**config.mk**
```make
export PLATFORM = ihp-sg13g2
export DESIGN_NAME = fetch_stage
export DESIGN_NICKNAME = d
export VERILOG_FILES = /design/src/rtl/fetch_stage.sv
export SDC_FILE = /design/constraint.sdc
export NUM_CORES = 1
export LEC_CHECK = 0
export BUFFER_PORTS_ARGS = -buffer_cell sg13g2_buf_2
export CELL_PAD_IN_SITES_DETAIL_PLACEMENT = 2
export CELL_PAD_IN_SITES_GLOBAL_PLACEMENT = 2
export CORE_ASPECT_RATIO = 2
export CORE_UTILIZATION = 40
export DETAILED_ROUTE_END_ITERATION = 12
export PLACE_DENSITY_LB_ADDON = 0.1
export SYNTH_ARGS = -nofsm -noshare
export SYNTH_HDL_FRONTEND = slang
export SYNTH_SLANG_ARGS = --single-unit
```
**constraint.sdc**
```tcl
create_clock -name clk -period 2.05 [get_ports clk]
set_input_delay 0.5125 -clock clk [delete_from_list [all_inputs] [get_ports clk]]
set_output_delay 0.5125 -clock clk [all_outputs]
set_load 0.02 [all_outputs]
```
**src/rtl/fetch_stage.sv**
```systemverilog
// Instruction-fetch stage: owns the PC, issues one-outstanding imem requests, feeds decode.
// Optional macro FETCH_PERF_EN adds the F_perf_bubbles counter output.
module fetch_stage #(
    parameter int                      ADDRESS_SIZE = 32,
    parameter logic [ADDRESS_SIZE-1:0] RESET_PC     = 32'h0000_0000,
    parameter logic [ADDRESS_SIZE-1:0] NOP_INSTR    = 32'h0000_0013
) (
    input  logic                    clk,
    input  logic                    reset,
    output logic                    F_imem_req,
    output logic [ADDRESS_SIZE-1:0] F_imem_addr,
    input  logic                    F_imem_ready,
    input  logic [ADDRESS_SIZE-1:0] F_imem_data,
    input  logic                    F_branch,
    input  logic [ADDRESS_SIZE-1:0] F_branch_target,
    input  logic                    F_stall_in,
    output logic [ADDRESS_SIZE-1:0] F_instruction,
    output logic [ADDRESS_SIZE-1:0] F_pc,
    output logic                    F_valid,
    output logic                    F_stall
`ifdef FETCH_PERF_EN
    ,
    output logic [ADDRESS_SIZE-1:0] F_perf_bubbles
`endif
);

    localparam logic [1:0] FETCH = 2'd0;
    localparam logic [1:0] HOLD  = 2'd1;
    localparam logic [1:0] DRAIN = 2'd2;

    logic [1:0]              state_reg, state_next;
    logic [ADDRESS_SIZE-1:0] pc_reg, pc_next;
    logic [ADDRESS_SIZE-1:0] req_addr_reg, req_addr_next;
    logic [ADDRESS_SIZE-1:0] hold_instr_reg, hold_instr_next;
    logic [ADDRESS_SIZE-1:0] hold_pc_reg, hold_pc_next;
    logic [ADDRESS_SIZE-1:0] instr_next, fpc_next;
    logic                    valid_next;
    logic                    bubble;
    logic [ADDRESS_SIZE-1:0] req_addr_plus_4;

    assign req_addr_plus_4 = req_addr_reg + {{(ADDRESS_SIZE-3){1'b0}}, 3'd4};
    assign F_imem_req      = !reset && (state_reg != HOLD);
    assign F_imem_addr     = req_addr_reg;
    assign F_stall         = F_stall_in;

    always_comb begin
        state_next      = state_reg;
        pc_next         = pc_reg;
        req_addr_next   = req_addr_reg;
        hold_instr_next = hold_instr_reg;
        hold_pc_next    = hold_pc_reg;
        instr_next      = F_instruction;
        fpc_next        = F_pc;
        valid_next      = F_valid;
        bubble          = 1'b0;
        case (state_reg)
            FETCH: begin
                if (F_branch && !F_stall_in) begin
                    // Redirect wins over a same-cycle response; an unanswered request must drain first.
                    pc_next = F_branch_target;
                    bubble  = 1'b1;
                    if (F_imem_ready) req_addr_next = F_branch_target;
                    else              state_next    = DRAIN;
                end else if (F_imem_ready) begin
                    pc_next       = req_addr_plus_4;
                    req_addr_next = req_addr_plus_4;
                    if (!F_stall_in) begin
                        instr_next = F_imem_data;
                        fpc_next   = req_addr_reg;
                        valid_next = 1'b1;
                    end else begin
                        hold_instr_next = F_imem_data;
                        hold_pc_next    = req_addr_reg;
                        state_next      = HOLD;
                    end
                end else if (!F_stall_in) begin
                    bubble = 1'b1;
                end
            end
            HOLD: begin
                if (!F_stall_in) begin
                    state_next = FETCH;
                    if (F_branch) begin
                        bubble        = 1'b1;
                        pc_next       = F_branch_target;
                        req_addr_next = F_branch_target;
                    end else begin
                        instr_next = hold_instr_reg;
                        fpc_next   = hold_pc_reg;
                        valid_next = 1'b1;
                    end
                end
            end
            DRAIN: begin
                // Decode already holds a bubble here, so redirects are not expected.
                if (F_imem_ready) begin
                    req_addr_next = pc_reg;
                    state_next    = FETCH;
                end
                if (!F_stall_in) bubble = 1'b1;
            end
            default: state_next = FETCH;
        endcase
        if (bubble) begin
            instr_next = NOP_INSTR;
            valid_next = 1'b0;
        end
    end

    always_ff @(posedge clk) begin
        if (reset) begin
            state_reg      <= FETCH;
            pc_reg         <= RESET_PC;
            req_addr_reg   <= RESET_PC;
            hold_instr_reg <= NOP_INSTR;
            hold_pc_reg    <= '0;
            F_instruction  <= NOP_INSTR;
            F_pc           <= '0;
            F_valid        <= 1'b0;
        end else begin
            state_reg      <= state_next;
            pc_reg         <= pc_next;
            req_addr_reg   <= req_addr_next;
            hold_instr_reg <= hold_instr_next;
            hold_pc_reg    <= hold_pc_next;
            F_instruction  <= instr_next;
            F_pc           <= fpc_next;
            F_valid        <= valid_next;
        end
    end

`ifdef FETCH_PERF_EN
    always_ff @(posedge clk) begin
        if (reset)       F_perf_bubbles <= '0;
        else if (bubble) F_perf_bubbles <= F_perf_bubbles + {{(ADDRESS_SIZE-1){1'b0}}, 1'b1};
    end
`endif

endmodule

```
### Word level (Yosys, flattened, before mapping)

Cells that the tools add are included.

| word-level totals | value |
|---|---|
| register bits after elaboration | 195 |
| input port bits | 69 |

| operators by class | value |
|---|---|
| add/subtract/negate cells | 1 |
| equal/unequal tests | 13 |
| multiplexer cells | 40 |
| bitwise gates (word level) | 1 |
| reduce and logical (&&, ||, !) cells | 13 |

Operators with widths:

| operator | number |
|---|---|
| $mux 32 | 17 |
| $pmux 32 s2 | 3 |
| $pmux 32 s3 | 1 |
| $add 32x3->32 const B | 1 |
| $ne 2x2->1 const B | 7 |
| $mux 2 | 6 |
| $mux 1 | 10 |
| $reduce_and 5->1 | 2 |
| $ne 3x3->1 const B | 3 |
| $reduce_and 4->1 | 2 |
| $pmux 2 s3 | 1 |
| $reduce_and 6->1 | 1 |
| $pmux 1 s3 | 1 |
| $reduce_bool 3->1 | 1 |
| $eq 2x1->1 const B | 1 |
| $eq 2x2->1 const B | 1 |
| $logic_and 1x1->1 | 2 |
| $logic_not 1->1 | 2 |
| $logic_not 2->1 | 1 |
| $ne 2x1->1 const B | 1 |
| $pmux 1 s2 | 1 |
| $reduce_bool 2->1 | 1 |
| $reduce_or 2->1 | 1 |
| $not 1->1 | 1 |

### Longest topological paths before layout

Gate-level depths: netlist of run 1.

| logic depth | value |
|---|---|
| depth after elaboration | 5 |
| mapped depth | 9 |
| mapped depth without buffers | 6 |

### Worst setup path after synthesis of run 1

OpenSTA, ideal clock, no wires.

| timing | value |
|---|---|
| path type | in2out |
| from | in reset |
| to | out F_imem_req |
| arrival time | 964 ps |
| data required time | 1537 ps |
| setup slack | 574 ps |
| cell stages on the path | 3 |
| buffers on the path | 2 |
| cells stage by stage | buf_1 > buf_1 > nor2_1 |

| between the ends | value |
|---|---|
| word-level cells in the longest chain between the ends | 2 |

Ends and longest elaborated chain:

| what | RTL line | source |
|---|---|---|
| from (decl) | 9 | `input logic reset,` |
| $logic_not 1->1 | 42 | `assign F_imem_req = !reset && (state_reg != HOLD);` |
| $logic_and 1x1->1 | 42 |  |
| to (decl) | 10 | `output logic F_imem_req,` |

No other way between the ends.

### Worst setup path in the final report of run 1

| timing | value |
|---|---|
| from | reg state_reg[0] |
| to | reg F_instruction[21] |

| between the ends | value |
|---|---|
| word-level cells in the longest chain between the ends | 3 |
| elaborated cells between the ends (all ways) | 13 |
| classes of those cells | 7 x eq/ne; 2 x mux; 4 x reduce/logical |

Ends and longest elaborated chain:

| what | RTL line | source |
|---|---|---|
| from (decl) | 31 | `logic [1:0] state_reg, state_next;` |
| from (signal assigned) | 121 | `state_reg <= state_next;` |
| $eq 2x1->1 (tied with other cells) | 56 | `case (state_reg)` |
| $ne 2x2->1 (no source line) (tied with other cells) | - |  |
| $reduce_and 6->1 (no source line) / $reduce_or 2->1 (equally long branches) | - |  |
| to (signal assigned) | 126 | `F_instruction <= instr_next;` |
| to (decl) | 17 | `output logic [ADDRESS_SIZE-1:0] F_instruction,` |

Parallel ways exist; a longest one is shown, timed or not.
A chain may end at the register's enable or synchronous reset.

==> results of run 1 <==
-- through the flow --
step / util (%) / hold slack, ps / area, um^2
detailed placement: 47.08 / 278.8 / 22760
global route: 51.71 / 305.3 / 25000
CTS: 51.71 / 285.6 / 25000
finish: 51.71 / 283.5 / 25000
global placement: 47.08 / 275.7 / 22760
floorplan: - / 260.1 / 21010
-- layout by cell type, fill, tap and decap left out, drive strengths merged, types with 19 or more instances in the layout --
| master | count |
|---|---|
| a221oi | 23 |
| a21o | 23 |
| nand3 | 82 |
| nor3 | 20 |
| buf | 410 |
| nor2 | 112 |
| nand2 | 314 |
| nor2b | 19 |
| dfrbpq | 195 |
| tiehi | 195 |
| o21ai | 146 |
| inv | 28 |
| a21oi | 123 |
-- cells in the mapped netlist (16+ instances only) --
| library cell | instances | area, um^2 |
|---|---|---|
| sg13g2_nand2_1 | 314 | 2279 |
| sg13g2_dfrbpq_1 | 195 | 9553 |
| sg13g2_o21ai_1 | 146 | 1325 |
| sg13g2_a21oi_1 | 123 | 1116 |
| sg13g2_nor2_1 | 109 | 791.1 |
| sg13g2_buf_1 | 86 | 624.2 |
| sg13g2_nand3_1 | 82 | 743.9 |
| sg13g2_inv_1 | 25 | 136.1 |
| sg13g2_a21o_1 | 23 | 292.1 |
| sg13g2_a221oi_1 | 23 | 333.8 |
| sg13g2_nor3_1 | 20 | 181.4 |
| sg13g2_nor2b_1 | 19 | 172.4 |
| sg13g2_and2_1 | 18 | 163.3 |
| sg13g2_buf_2 | 17 | 154.2 |
| sg13g2_buf_4 | 17 | 246.8 |
| sg13g2_xnor2_1 | 16 | 232.2 |
-- critical path, delay by kind of cell, from the launching register on --
| kind | cells | cell delay [ps] |
|---|---|---|
| flops | 1 | 190 |
| simple gates | 3 | 520 |
| buf+inv | 5 | 850 |
| compound gates | 1 | 80 |
-- final timing paths --
| check | from | endpoint | slack (ps) | depth (start not counted) |
|---|---|---|---|---|
| worst max-delay path | state_reg[0]$_SDFFE_PP0P_ | F_instruction[21]$_SDFFE_PP0P_ | 280 | 9 |
| worst min register to register | pc_reg[28]$_SDFFE_PP0P_ | pc_reg[28]$_SDFFE_PP0P_ | 280 | 2 |
| worst min-delay path | pc_reg[28]$_SDFFE_PP0P_ | pc_reg[28]$_SDFFE_PP0P_ | 280 | 2 |
| worst max register to register | state_reg[0]$_SDFFE_PP0P_ | F_instruction[21]$_SDFFE_PP0P_ | 280 | 9 |
-- power by group through the flow --
stage                     Sequential [mW]  Combinational [mW]  Clock [mW]
after CTS                            5.52                1.01        4.92
after global placement               5.55               0.966           0
final                                5.52                1.01        4.87
after detailed placement             5.56                1.00           0
after floorplan                      5.57               0.578           0
after global routing                 5.54                1.13        5.07
-- cell type report --
type,count,area (um^2),share of cell area [%]
multi-input combinational,975,8620,34.48
clock buffer,49,2223,8.890
clock inverter,3,16.33,0.06531
tie,195,1415,5.660
timing repair buffer,361,3039,12.16
sequential,195,9553,38.21
inverter,25,136.1,0.5443
-- kinds of logic (layout without fill, tap and decap cells) --
group / count (synthesis) / in the layout / synth area share (%)
xor+xnor: 29 / 29 / 2.148
flops: 195 / 195 / 48.74
other cells: 1 / 195 / 0.03703
buf+inv: 155 / 438 / 7.240
mux: 1 / 1 / 0.09258
simple gates: 620 / 620 / 25.54
compound gates: 325 / 325 / 16.20
-- per-layer routing --
metal | track usage (%) | share of wire, % | vias to the layer above
Metal5 | 0 | 0 | -
Metal4 | 0.5548 | 4.5 | 0
Metal3 | 15.35 | 39 | 280
Metal2 | 30.35 | 57 | 4838
Metal1 | - | - | 5391
==> Flow_metrics.wiki, run 1 <==
{| class="wikitable"
! Metric !! Value
|-
| Run status || finished with violations
|-
| Failing checks || fanout limit
|-
| Cell Count Post-Placement || 1751
|-
| Placed wire-length estimate || 44170 um
|-
| IR drop worst, VDD || 17.87 mV
|-
| Netlist area before placement || 19600 um^2
|-
| Worst-case clock skew || 8.759 ps
|-
| Clock transition at path regs || 20 ps
|-
| Routed via count || 10510
|-
| Latest clock arrival within the worst-skew pair || 300 ps
|-
| Number of buffers created by CTS || 49
|-
| CTS tree || done
|-
| Top_reg_cell synth || sg13g2_dfrbpq_1
|-
| RSZ-0062 raised after global routing || no
|-
| Power per unit of standard cell area || 456.1 nW/um^2
|-
| Slew @ Worst Pin || 633.3 ps
|-
| Proportion of power drawn by flip-flops and latches || 48.4%
|-
| RD Place Congestion || 0.5132
|-
| DRC violation count after routing || 0
|-
| Routed wire per std cell || 30.76 um
|-
| Share of final-layout standard cells stronger than drive strength 1 || 13.87%
|-
| First-pass iteration count of the detailed router || 5
|-
| Diodes inserted || 0
|-
| Well tap count || 0
|-
| Kind of end point of the critical path || register
|-
| Die area || 66660 um^2
|-
| Post-Syn Instances || 1326
|-
| Mean instance size in the synthesized netlist || 14.78 um^2
|-
| Layout Nets || 1871
|-
| Number of distinct library cell variants in the gate-level netlist after synthesis || 32
|-
| CTS Root Buffer Type || sg13g2_buf_16
|-
| Critical Path, Cell by Cell || buf_1 -> nor2_1 -> nor4_1 -> buf_4 -> buf_1 -> buf_1 -> buf_1 -> o21ai_1 -> nor2_1
|-
| Global route total overflow || 0
|-
| Violation count after the first detailed-route iteration || 608
|-
| Count of boundary I/O pins || 168
|-
| Wire length of the first global-routing pass || 84620 um
|-
| Count of warnings emitted by yosys || 1
|-
| Pins over their fanout limit || 1
|-
| Max-cap viol count || 0
|-
| Max frequency || 0.5657 GHz
|-
| Final total negative setup slack || 0 ps
|-
| Pre-CTS setup slack || 69.60 ps
|-
| Die Ht || 348.0 um
|-
| Most common cell type on the critical path || sg13g2_buf_1
|-
| Maximum number of pins on one net before global-route repair || 17
|-
| Length of routed wiring on Metal2 || 31530 um
|-
| Postcts setup bufs || 0
|-
| Minimum clock period after layout || 1768 ps
|-
| Routed wire length || 55460 um
|-
| Switching share of power || 19.09%
|-
| Maximum fanout count along the critical path || 8
|-
| Final antenna-violating net count || 0
|-
| Quantity of I/O buffers inserted on ports || 167
|-
| Number of antenna violations at the first check in global routing || 0
|-
| Area growth from synthesis to layout || 27.57%
|-
| Pins Over Slew Limit || 0
|-
| Proportion of power drawn by combinational gates || 8.9%
|-
| Filler instances || 3192
|-
| Final worst-path cycle share || 86.23%
|-
| Vias/cell || 5.829
|-
| Longest Clk Path Bufs || 3
|-
| Metal3 routed WL || 21450 um
|-
| Metal4 WL || 2483 um
|-
| Critical path's slowest cell || sg13g2_nor4_1
|-
| Starting density of the core || 40.53%
|-
| Path type of the worst min-delay path || reg -> reg
|-
| Switching power summed over all nets || 2.177 mW
|-
| Core region area || 48350 um^2
|-
| Overall track demand over capacity in global routing || 11.19%
|-
| Flip-flop and latch count after synthesis || 195
|-
| Clk sinks || 195
|-
| Total power after layout || 11.40 mW
|-
| Crit Path Category || reg -> reg
|-
| Min setup slack post-route || 282.3 ps
|-
| Share of synthesized area occupied by flip-flops and latches || 48.74%
|-
| Proportion of power drawn by the clock network || 42.7%
|-
| Site row count || 82
|-
| Final Hold Violating Endpoints || 0
|-
| Total of endpoints with negative setup slack in the final report || 0
|-
| Endpoint arrival time on the critical path || 1940 ps
|-
| Post-cts hold buffer count || 0
|-
| Number of cells in the finished layout apart from fillers || 1803
|-
| Vias in the first global route || 11250
|-
| Depth of the CTS H-tree || 5
|-
| Required time reported for the critical path endpoint || 2220 ps
|-
| Horizontal extent of the die || 191.5 um
|-
| Post-CTS sizing || 0
|-
| Crit path largest cell delay || 280 ps
|-
| Standby leakage power || 1547 nW
|-
| Internal Pwr Total || 9.225 mW
|-
| Relative max-transition margin || 74.74%
|-
| Type of element launching the critical path || register
|}
(Power assumes the default switching activity.)
==> run 2: changes to the inputs <==
--- a/config.mk
+++ b/config.mk
@@ -15,3 +15,4 @@
 export SYNTH_ARGS = -nofsm -noshare
 export SYNTH_HDL_FRONTEND = slang
 export SYNTH_SLANG_ARGS = --single-unit
+export TNS_END_PERCENT = 1
==> constraint.sdc (replaced) <==
create_clock -name clk -period 2.05 [get_ports clk]
set_input_delay 0.3075 -clock clk [delete_from_list [all_inputs] [get_ports clk]]
set_output_delay 0.3075 -clock clk [all_outputs]
set_load 0.02 [all_outputs]
==> Flow_metrics.wiki, run 2 (same netlist as run 1, synthesis figures left out) <==
{| class="wikitable"
! Metric !! Value
|-
| Run status || finished with violations
|-
| Failing checks || fanout limit
|-
| Path type of the worst min-delay path || in -> reg
|-
| Critical path's slowest cell || sg13g2_nor2b_1
|-
| Proportion of power drawn by flip-flops and latches || 48.4% (about the same)
|-
| Worst hold path startpoint || F_imem_data[30]
|-
| Hold Path Cell Cnt || 3 (+1)
|-
| Core region area || 48350 um^2 (unchanged)
|-
| Overall track demand over capacity in global routing || 11.35% (+0.16 points)
|-
| Crit Path Category || reg -> out
|-
| Count of boundary I/O pins || 168 (unchanged)
|-
| Most common cell after layout, fill and taps aside || sg13g2_nand2_1
|-
| Area growth from synthesis to layout || 26.62%
|-
| Maximum number of pins on one net before global-route repair || 17 (unchanged)
|-
| Reg2reg setup slack || 180 ps (-100 ps)
|-
| Routed wire per std cell || 31.38 um (+2.0%)
|-
| Latest clock arrival within the worst-skew pair || 300 ps (about the same)
|-
| Crit path largest cell delay || 330 ps (+50 ps)
|-
| Max frequency || 0.5270 GHz (-6.8%)
|-
| Final total negative setup slack || 0 ps (unchanged)
|-
| Longest Clk Path Bufs || 3 (unchanged)
|-
| Switching share of power || 19.25% (+0.16 points)
|-
| Area taken by flip-flops and latches || 9553 um^2 (unchanged)
|-
| Routed wire length || 56200 um (+1.3%)
|-
| Placed wire-length estimate || 44900 um (+1.7%)
|-
| Filler instances || 3228 (+1.1%)
|-
| R2R cell count || 10 (+1)
|-
| Required time reported for the critical path endpoint || 1740 ps (-480 ps)
|-
| Relative max-transition margin || 80.93% (+6.2 points)
|-
| Total of endpoints with negative setup slack in the final report || 0 (unchanged)
|-
| Multi-input logic area || 8620 um^2 (unchanged)
|-
| Layout Nets || 1859 (-0.64%)
|-
| Post-cts hold buffer count || 0 (unchanged)
|-
| DRC violation count after routing || 0 (unchanged)
|-
| Kind of end point of the critical path || output pin
|-
| Metal3 routed WL || 21490 um (+0.18%)
|-
| Number of antenna violations at the first check in global routing || 0 (unchanged)
|-
| Clk sinks || 195 (unchanged)
|-
| Post-layout util || 51.32% (-0.38 points)
|-
| Die area || 66660 um^2 (unchanged)
|-
| Standby leakage power || 1544 nW (-0.16%)
|-
| Final worst-path cycle share || 92.55% (+6.3 points)
|-
| Max-cap viol count || 0 (unchanged)
|-
| WHS Endpoint || hold_instr_reg[30]$_SDFFE_PP0P_
|-
| Global route total overflow || 0 (unchanged)
|-
| Final Hold Violating Endpoints || 0 (unchanged)
|-
| Final worst hold slack || 192.4 ps (-91.14 ps)
|-
| Violation count after the first detailed-route iteration || 628 (+3.3%)
|-
| Clock transition at path regs || 20 ps (about the same)
|-
| Switching power summed over all nets || 2.196 mW (+0.86%)
|-
| Postcts setup bufs || 0 (unchanged)
|-
| Diodes inserted || 0 (unchanged)
|-
| Number of buffers created by CTS || 49 (unchanged)
|-
| Maximum fanout count along the critical path || 8 (unchanged)
|-
| Power per unit of standard cell area || 459.7 nW/um^2 (+0.78%)
|-
| Type of element launching the critical path || register
|-
| Length of routed wiring on Metal2 || 32830 um (+4.1%)
|-
| RD Place Congestion || 0.4973 (-3.1%)
|-
| Vias in the first global route || 11050 (-1.8%)
|-
| Quantity of I/O buffers inserted on ports || 167 (unchanged)
|-
| Starting density of the core || 40.53% (unchanged)
|-
| Proportion of power drawn by combinational gates || 8.7% (-0.2 points)
|-
| Die Ht || 348.0 um (unchanged)
|-
| Share of final-layout standard cells stronger than drive strength 1 || 12.84% (-1.0 points)
|-
| Endpoint arrival time on the critical path || 1590 ps (-350 ps)
|-
| CTS tree || done
|-
| Site row count || 82 (unchanged)
|-
| Final antenna-violating net count || 0 (unchanged)
|-
| Metal4 WL || 1879 um (-24%)
|-
| Critical Path, Cell by Cell || nor2b_1 -> buf_1 -> buf_1 -> nor2_1 -> buf_2
|-
| Well tap count || 0 (unchanged)
|-
| Pins Over Slew Limit || 0 (unchanged)
|-
| First-pass iteration count of the detailed router || 5 (unchanged)
|-
| Internal Pwr Total || 9.210 mW (-0.16%)
|-
| Kind of cell with the highest combined delay on the critical path || buffers and inverters
|-
| Wire length of the first global-routing pass || 85290 um (+0.79%)
|-
| Buf/Inv on CP || 3 (-2)
|-
| Routed via count || 10520 (+0.13%)
|-
| Most common cell type on the critical path || sg13g2_buf_1
|-
| Highest-count cells in the layout ignoring fill and taps || sg13g2_nand2_1, sg13g2_dfrbpq_1, sg13g2_tiehi
|-
| IR drop worst, VDD || 15.23 mV (-15%)
|-
| RSZ-0062 raised after global routing || no
|-
| Pins over their fanout limit || 1 (unchanged)
|-
| Reg-to-reg startpoint || state_reg[0]$_SDFFE_PP0P_
|-
| Capture instance of the worst register-to-register path || F_instruction[6]$_SDFFE_PP0P_
|-
| Vias/cell || 5.875 (+0.80%)
|-
| Depth of the CTS H-tree || 5 (unchanged)
|-
| Slew @ Worst Pin || 478.2 ps (-155.0 ps)
|-
| Worst-case clock skew || 7.459 ps (-1.300 ps)
|-
| Post-CTS sizing || 0 (unchanged)
|-
| Proportion of power drawn by the clock network || 42.8% (about the same)
|-
| Horizontal extent of the die || 191.5 um (unchanged)
|-
| Minimum clock period after layout || 1897 ps (+129.6 ps)
|-
| CTS Root Buffer Type || sg13g2_buf_16
|}
run 2: cell count changes in the layout (fill, tap and decap cells not counted):
cell	previous run	this run
sg13g2_buf_2	189	177
sg13g2_buf_1	164	172
sg13g2_buf_4	6	0
sg13g2_buf_8	2	0
run 2: cell type report:
class | count | share of cell area, %
clock inverter | 3 | 0.06580
tie | 195 | 5.703
timing repair buffer | 349 | 11.50
multi-input combinational | 975 | 34.73
inverter | 25 | 0.5483
sequential | 195 | 38.49
clock buffer | 49 | 8.956
run 2: stage by stage:
step | setup slack [ps] | instances | total power [mW] | cell area, um^2
2_1_floorplan | 577.3 | 1520 | 6.145 | 21010
3_3_place_gp | 327.0 | 1739 | 6.507 | 22580
3_5_place_dp | 207.4 | 1739 | 6.543 | 22580
4_1_cts | 139.9 | 1791 | 11.44 | 24820
5_1_grt | 15.44 | 1791 | 11.75 | 24820
6_report | 152.6 | 1791 | 11.41 | 24820
run 2: worst max path at each step:
stage	cells after the start	slack, ps	end	from
2_1_floorplan	9	580	pc_reg[27]$_SDFFE_PP0P_	F_imem_addr[5]$_SDFFE_PP0P_
3_3_place_gp	10	330	F_pc[11]$_SDFFE_PP0P_	state_reg[0]$_SDFFE_PP0P_
3_5_place_dp	10	210	F_instruction[2]$_SDFFE_PP0P_	state_reg[0]$_SDFFE_PP0P_
4_1_cts	5	140	F_imem_req	state_reg[0]$_SDFFE_PP0P_
5_1_grt	10	20	F_instruction[2]$_SDFFE_PP0P_	state_reg[0]$_SDFFE_PP0P_
6_report	5	150	F_imem_req	state_reg[0]$_SDFFE_PP0P_
run 2: power by group through the flow:
stage | combinational [mW] | clock, mW | sequential, mW
after floorplan | 0.578 | 0 | 5.57
after global placement | 0.950 | 0 | 5.56
after detailed placement | 0.980 | 0 | 5.56
after CTS | 0.992 | 4.92 | 5.53
after global routing | 1.11 | 5.09 | 5.54
final | 0.996 | 4.89 | 5.53
run 2: routing by layer:
layer   up-vias  part of all wire [%]  global-route usage (%)
Metal5        -                     0                       0
Metal1     5373                     -                       -
Metal3      226                    38                   15.25
Metal4        0                   3.3                  0.3851
Metal2     4924                    58                   31.37
run 2: worst reg2reg max path, delay by kind of cell (launching register included):
family / cells / stage delay [ps]
AOI/OAI and AO/OA: 1 / 70
and+or+nand+nor: 3 / 370
DFF: 1 / 220
buffers and inverters: 6 / 1090
==> run 3: changes to the inputs <==
--- a/config.mk
+++ b/config.mk
@@ -9,7 +9,8 @@
 export CELL_PAD_IN_SITES_DETAIL_PLACEMENT = 2
 export CELL_PAD_IN_SITES_GLOBAL_PLACEMENT = 2
 export CORE_ASPECT_RATIO = 2
-export CORE_UTILIZATION = 40
+export CORE_UTILIZATION = 41
+export CTS_BUF_LIST = sg13g2_buf_8
 export DETAILED_ROUTE_END_ITERATION = 12
 export PLACE_DENSITY_LB_ADDON = 0.1
 export SYNTH_ARGS = -nofsm -noshare
==> Flow_metrics.wiki, run 3 (same netlist as run 1, synthesis figures left out) <==
{| class="wikitable"
! Metric !! Value
|-
| Run status || finished with violations
|-
| Failing checks || fanout limit
|-
| Starting density of the core || 41.54% (+1.0 points)
|-
| Die area || 65260 um^2 (-2.1%)
|-
| Total of endpoints with negative setup slack in the final report || 0 (unchanged)
|-
| Count of boundary I/O pins || 168 (unchanged)
|-
| Path type of the worst min-delay path || in -> reg
|-
| Placed Instance Area || 22640 um^2 (+0.29%)
|-
| Core region area || 47180 um^2 (-2.4%)
|-
| Metal4 WL || 1926 um (+2.5%)
|-
| Relative max-transition margin || 81.71% (+0.79 points)
|-
| Routed wire length || 54520 um (-3.0%)
|-
| Horizontal extent of the die || 189.6 um (-1.0%)
|-
| Crit path largest cell delay || 250 ps (-80 ps)
|-
| Routed wire per std cell || 30.31 um (-3.4%)
|-
| Routed via count || 10630 (+1.0%)
|-
| Standby leakage power || 1498 nW (-3.0%)
|-
| Min setup slack post-route || 308.6 ps (+156.0 ps)
|-
| Max frequency || 0.5742 GHz (+9.0%)
|-
| Clk sinks || 195 (unchanged)
|-
| Final Hold Violating Endpoints || 0 (unchanged)
|-
| Number of buffers created by CTS || 49 (unchanged)
|-
| Area growth from synthesis to layout || 21.51%
|-
| Summed area of non-filler cells in the final layout || 23820 um^2 (-4.0%)
|-
| Final worst-path cycle share || 84.95% (-7.6 points)
|-
| Die Ht || 344.2 um (-1.1%)
|-
| Placed wire-length estimate || 43800 um (-2.4%)
|-
| Critical path's slowest cell || sg13g2_nor4_1
|-
| Wire length of the first global-routing pass || 82480 um (-3.3%)
|-
| Final antenna-violating net count || 0 (unchanged)
|-
| Vias in the first global route || 11070 (+0.12%)
|-
| Vias/cell || 5.911 (+0.60%)
|-
| Violation count after the first detailed-route iteration || 597 (-4.9%)
|-
| Depth of the CTS H-tree || 5 (unchanged)
|-
| Critical Path, Cell by Cell || buf_1 -> nor2_1 -> nor4_1 -> buf_1 -> buf_1 -> buf_1 -> buf_1 -> o21ai_1 -> nor2_1
|-
| CTS tree || done
|-
| First-pass iteration count of the detailed router || 4 (-1)
|-
| Quantity of I/O buffers inserted on ports || 167 (unchanged)
|-
| Buf/Inv on CP || 5 (+2)
|-
| Kind of cell with the highest combined delay on the critical path || buffers and inverters
|-
| Metal3 routed WL || 20990 um (-2.3%)
|-
| Postcts setup bufs || 0 (unchanged)
|-
| Highest-count cells in the layout ignoring fill and taps || sg13g2_nand2_1, sg13g2_dfrbpq_1, sg13g2_tiehi
|-
| Type of element launching the critical path || register
|-
| Diodes inserted || 0 (unchanged)
|-
| Uppermost layer routed || Metal4
|-
| Required time reported for the critical path endpoint || 2250 ps (+510 ps)
|-
| Clock transition at path regs || 30 ps (about the same)
|-
| RD Place Congestion || 0.4920 (-1.1%)
|-
| Maximum number of pins on one net before global-route repair || 17 (unchanged)
|-
| Well tap count || 0 (unchanged)
|-
| Minimum clock period after layout || 1741 ps (-156.0 ps)
|-
| DRC violation count after routing || 0 (unchanged)
|-
| Length of routed wiring on Metal2 || 31610 um (-3.7%)
|-
| Max-cap viol count || 0 (unchanged)
|-
| Endpoint arrival time on the critical path || 1940 ps (+350 ps)
|-
| Pre-CTS setup slack || 336.3 ps (+128.9 ps)
|-
| CTS Root Buffer Type || sg13g2_buf_8
|-
| Final total negative setup slack || 0 ps (unchanged)
|-
| Overall track demand over capacity in global routing || 11.19% (-0.16 points)
|-
| Global route total overflow || 0 (unchanged)
|-
| Worst-case clock skew || 9.810 ps (+2.351 ps)
|-
| Filler instances || 3218 (-0.31%)
|-
| Latest clock arrival within the worst-skew pair || 320 ps (+20 ps)
|-
| Post-cts hold buffer count || 0 (unchanged)
|-
| Longest Clk Path Bufs || 3 (unchanged)
|-
| Maximum fanout count along the critical path || 8 (unchanged)
|-
| Most common cell type on the critical path || sg13g2_buf_1
|-
| Share of final-layout standard cells stronger than drive strength 1 || 13.01% (+0.17 points)
|-
| Crit Path Category || reg -> reg
|-
| Site row count || 81 (-1.2%)
|-
| Kind of end point of the critical path || register
|-
| Number of antenna violations at the first check in global routing || 0 (unchanged)
|-
| Slew @ Worst Pin || 458.5 ps (-19.73 ps)
|-
| Layout Nets || 1867 (+0.43%)
|-
| Post-CTS sizing || 0 (unchanged)
|-
| Most common cell after layout, fill and taps aside || sg13g2_nand2_1
|-
| Pins over their fanout limit || 1 (unchanged)
|-
| Pins Over Slew Limit || 0 (unchanged)
|-
| Power per unit of standard cell area || 392.9 nW/um^2 (-15%)
|-
| RSZ-0062 raised after global routing || no
|-
| Total power after layout || 9.356 mW (-18%)
|-
| IR drop worst, VDD || 7.170 mV (-53%)
|}
==> run 3: power by group <==
group          total [mW]  switching [mW]  internal, mW
clock                2.85            1.09          1.76
combinational       0.997           0.660         0.337
sequential           5.51           0.112          5.40
==> run 3: cell type report <==
cell class | instances | area [um^2] | share of cell area (%)
tie | 195 | 1415 | 5.942
inverter | 25 | 136.1 | 0.5714
multi-input combinational | 975 | 8620 | 36.20
clock inverter | 3 | 16.33 | 0.06857
clock buffer | 49 | 1156 | 4.853
sequential | 195 | 9553 | 40.11
timing repair buffer | 357 | 2919 | 12.26
==> run 3: per-stage QoR <==
step	utilization, %	instances	hold slack, ps
after global routing	50.48	1799	130.8
after global placement	48.00	1747	273.5
after floorplan	-	1520	260.1
after CTS	50.48	1799	135.4
after detailed placement	48.00	1747	283.7
final	50.48	1799	169.9
==> run 3: worst register-to-register path, delay by kind of cell, from the launching register on <==
kind	cells	stage delay, ps
and+or+nand+nor	3	390
buffers and inverters	5	910
DFF	1	230
AOI/OAI and AO/OA	1	80
==> run 3: path summary, 6_finish.rpt <==
path / startpoint / endpoint / slack [ps] / cells after the start
worst max-delay path: state_reg[0]$_SDFFE_PP0P_ / F_instruction[3]$_SDFFE_PP0P_ / 310 / 9
worst min-delay path: F_imem_data[2] / hold_instr_reg[2]$_SDFFE_PP0P_ / 170 / 3
worst max register to register: state_reg[0]$_SDFFE_PP0P_ / F_instruction[3]$_SDFFE_PP0P_ / 310 / 9
worst min register to register: pc_reg[28]$_SDFFE_PP0P_ / pc_reg[28]$_SDFFE_PP0P_ / 290 / 2
==> run 3: routing by layer <==
metal	up-vias	GRT usage, %
Metal5	-	0
Metal4	0	0.05467
Metal3	290	15.15
Metal2	4959	31.44
Metal1	5384	-
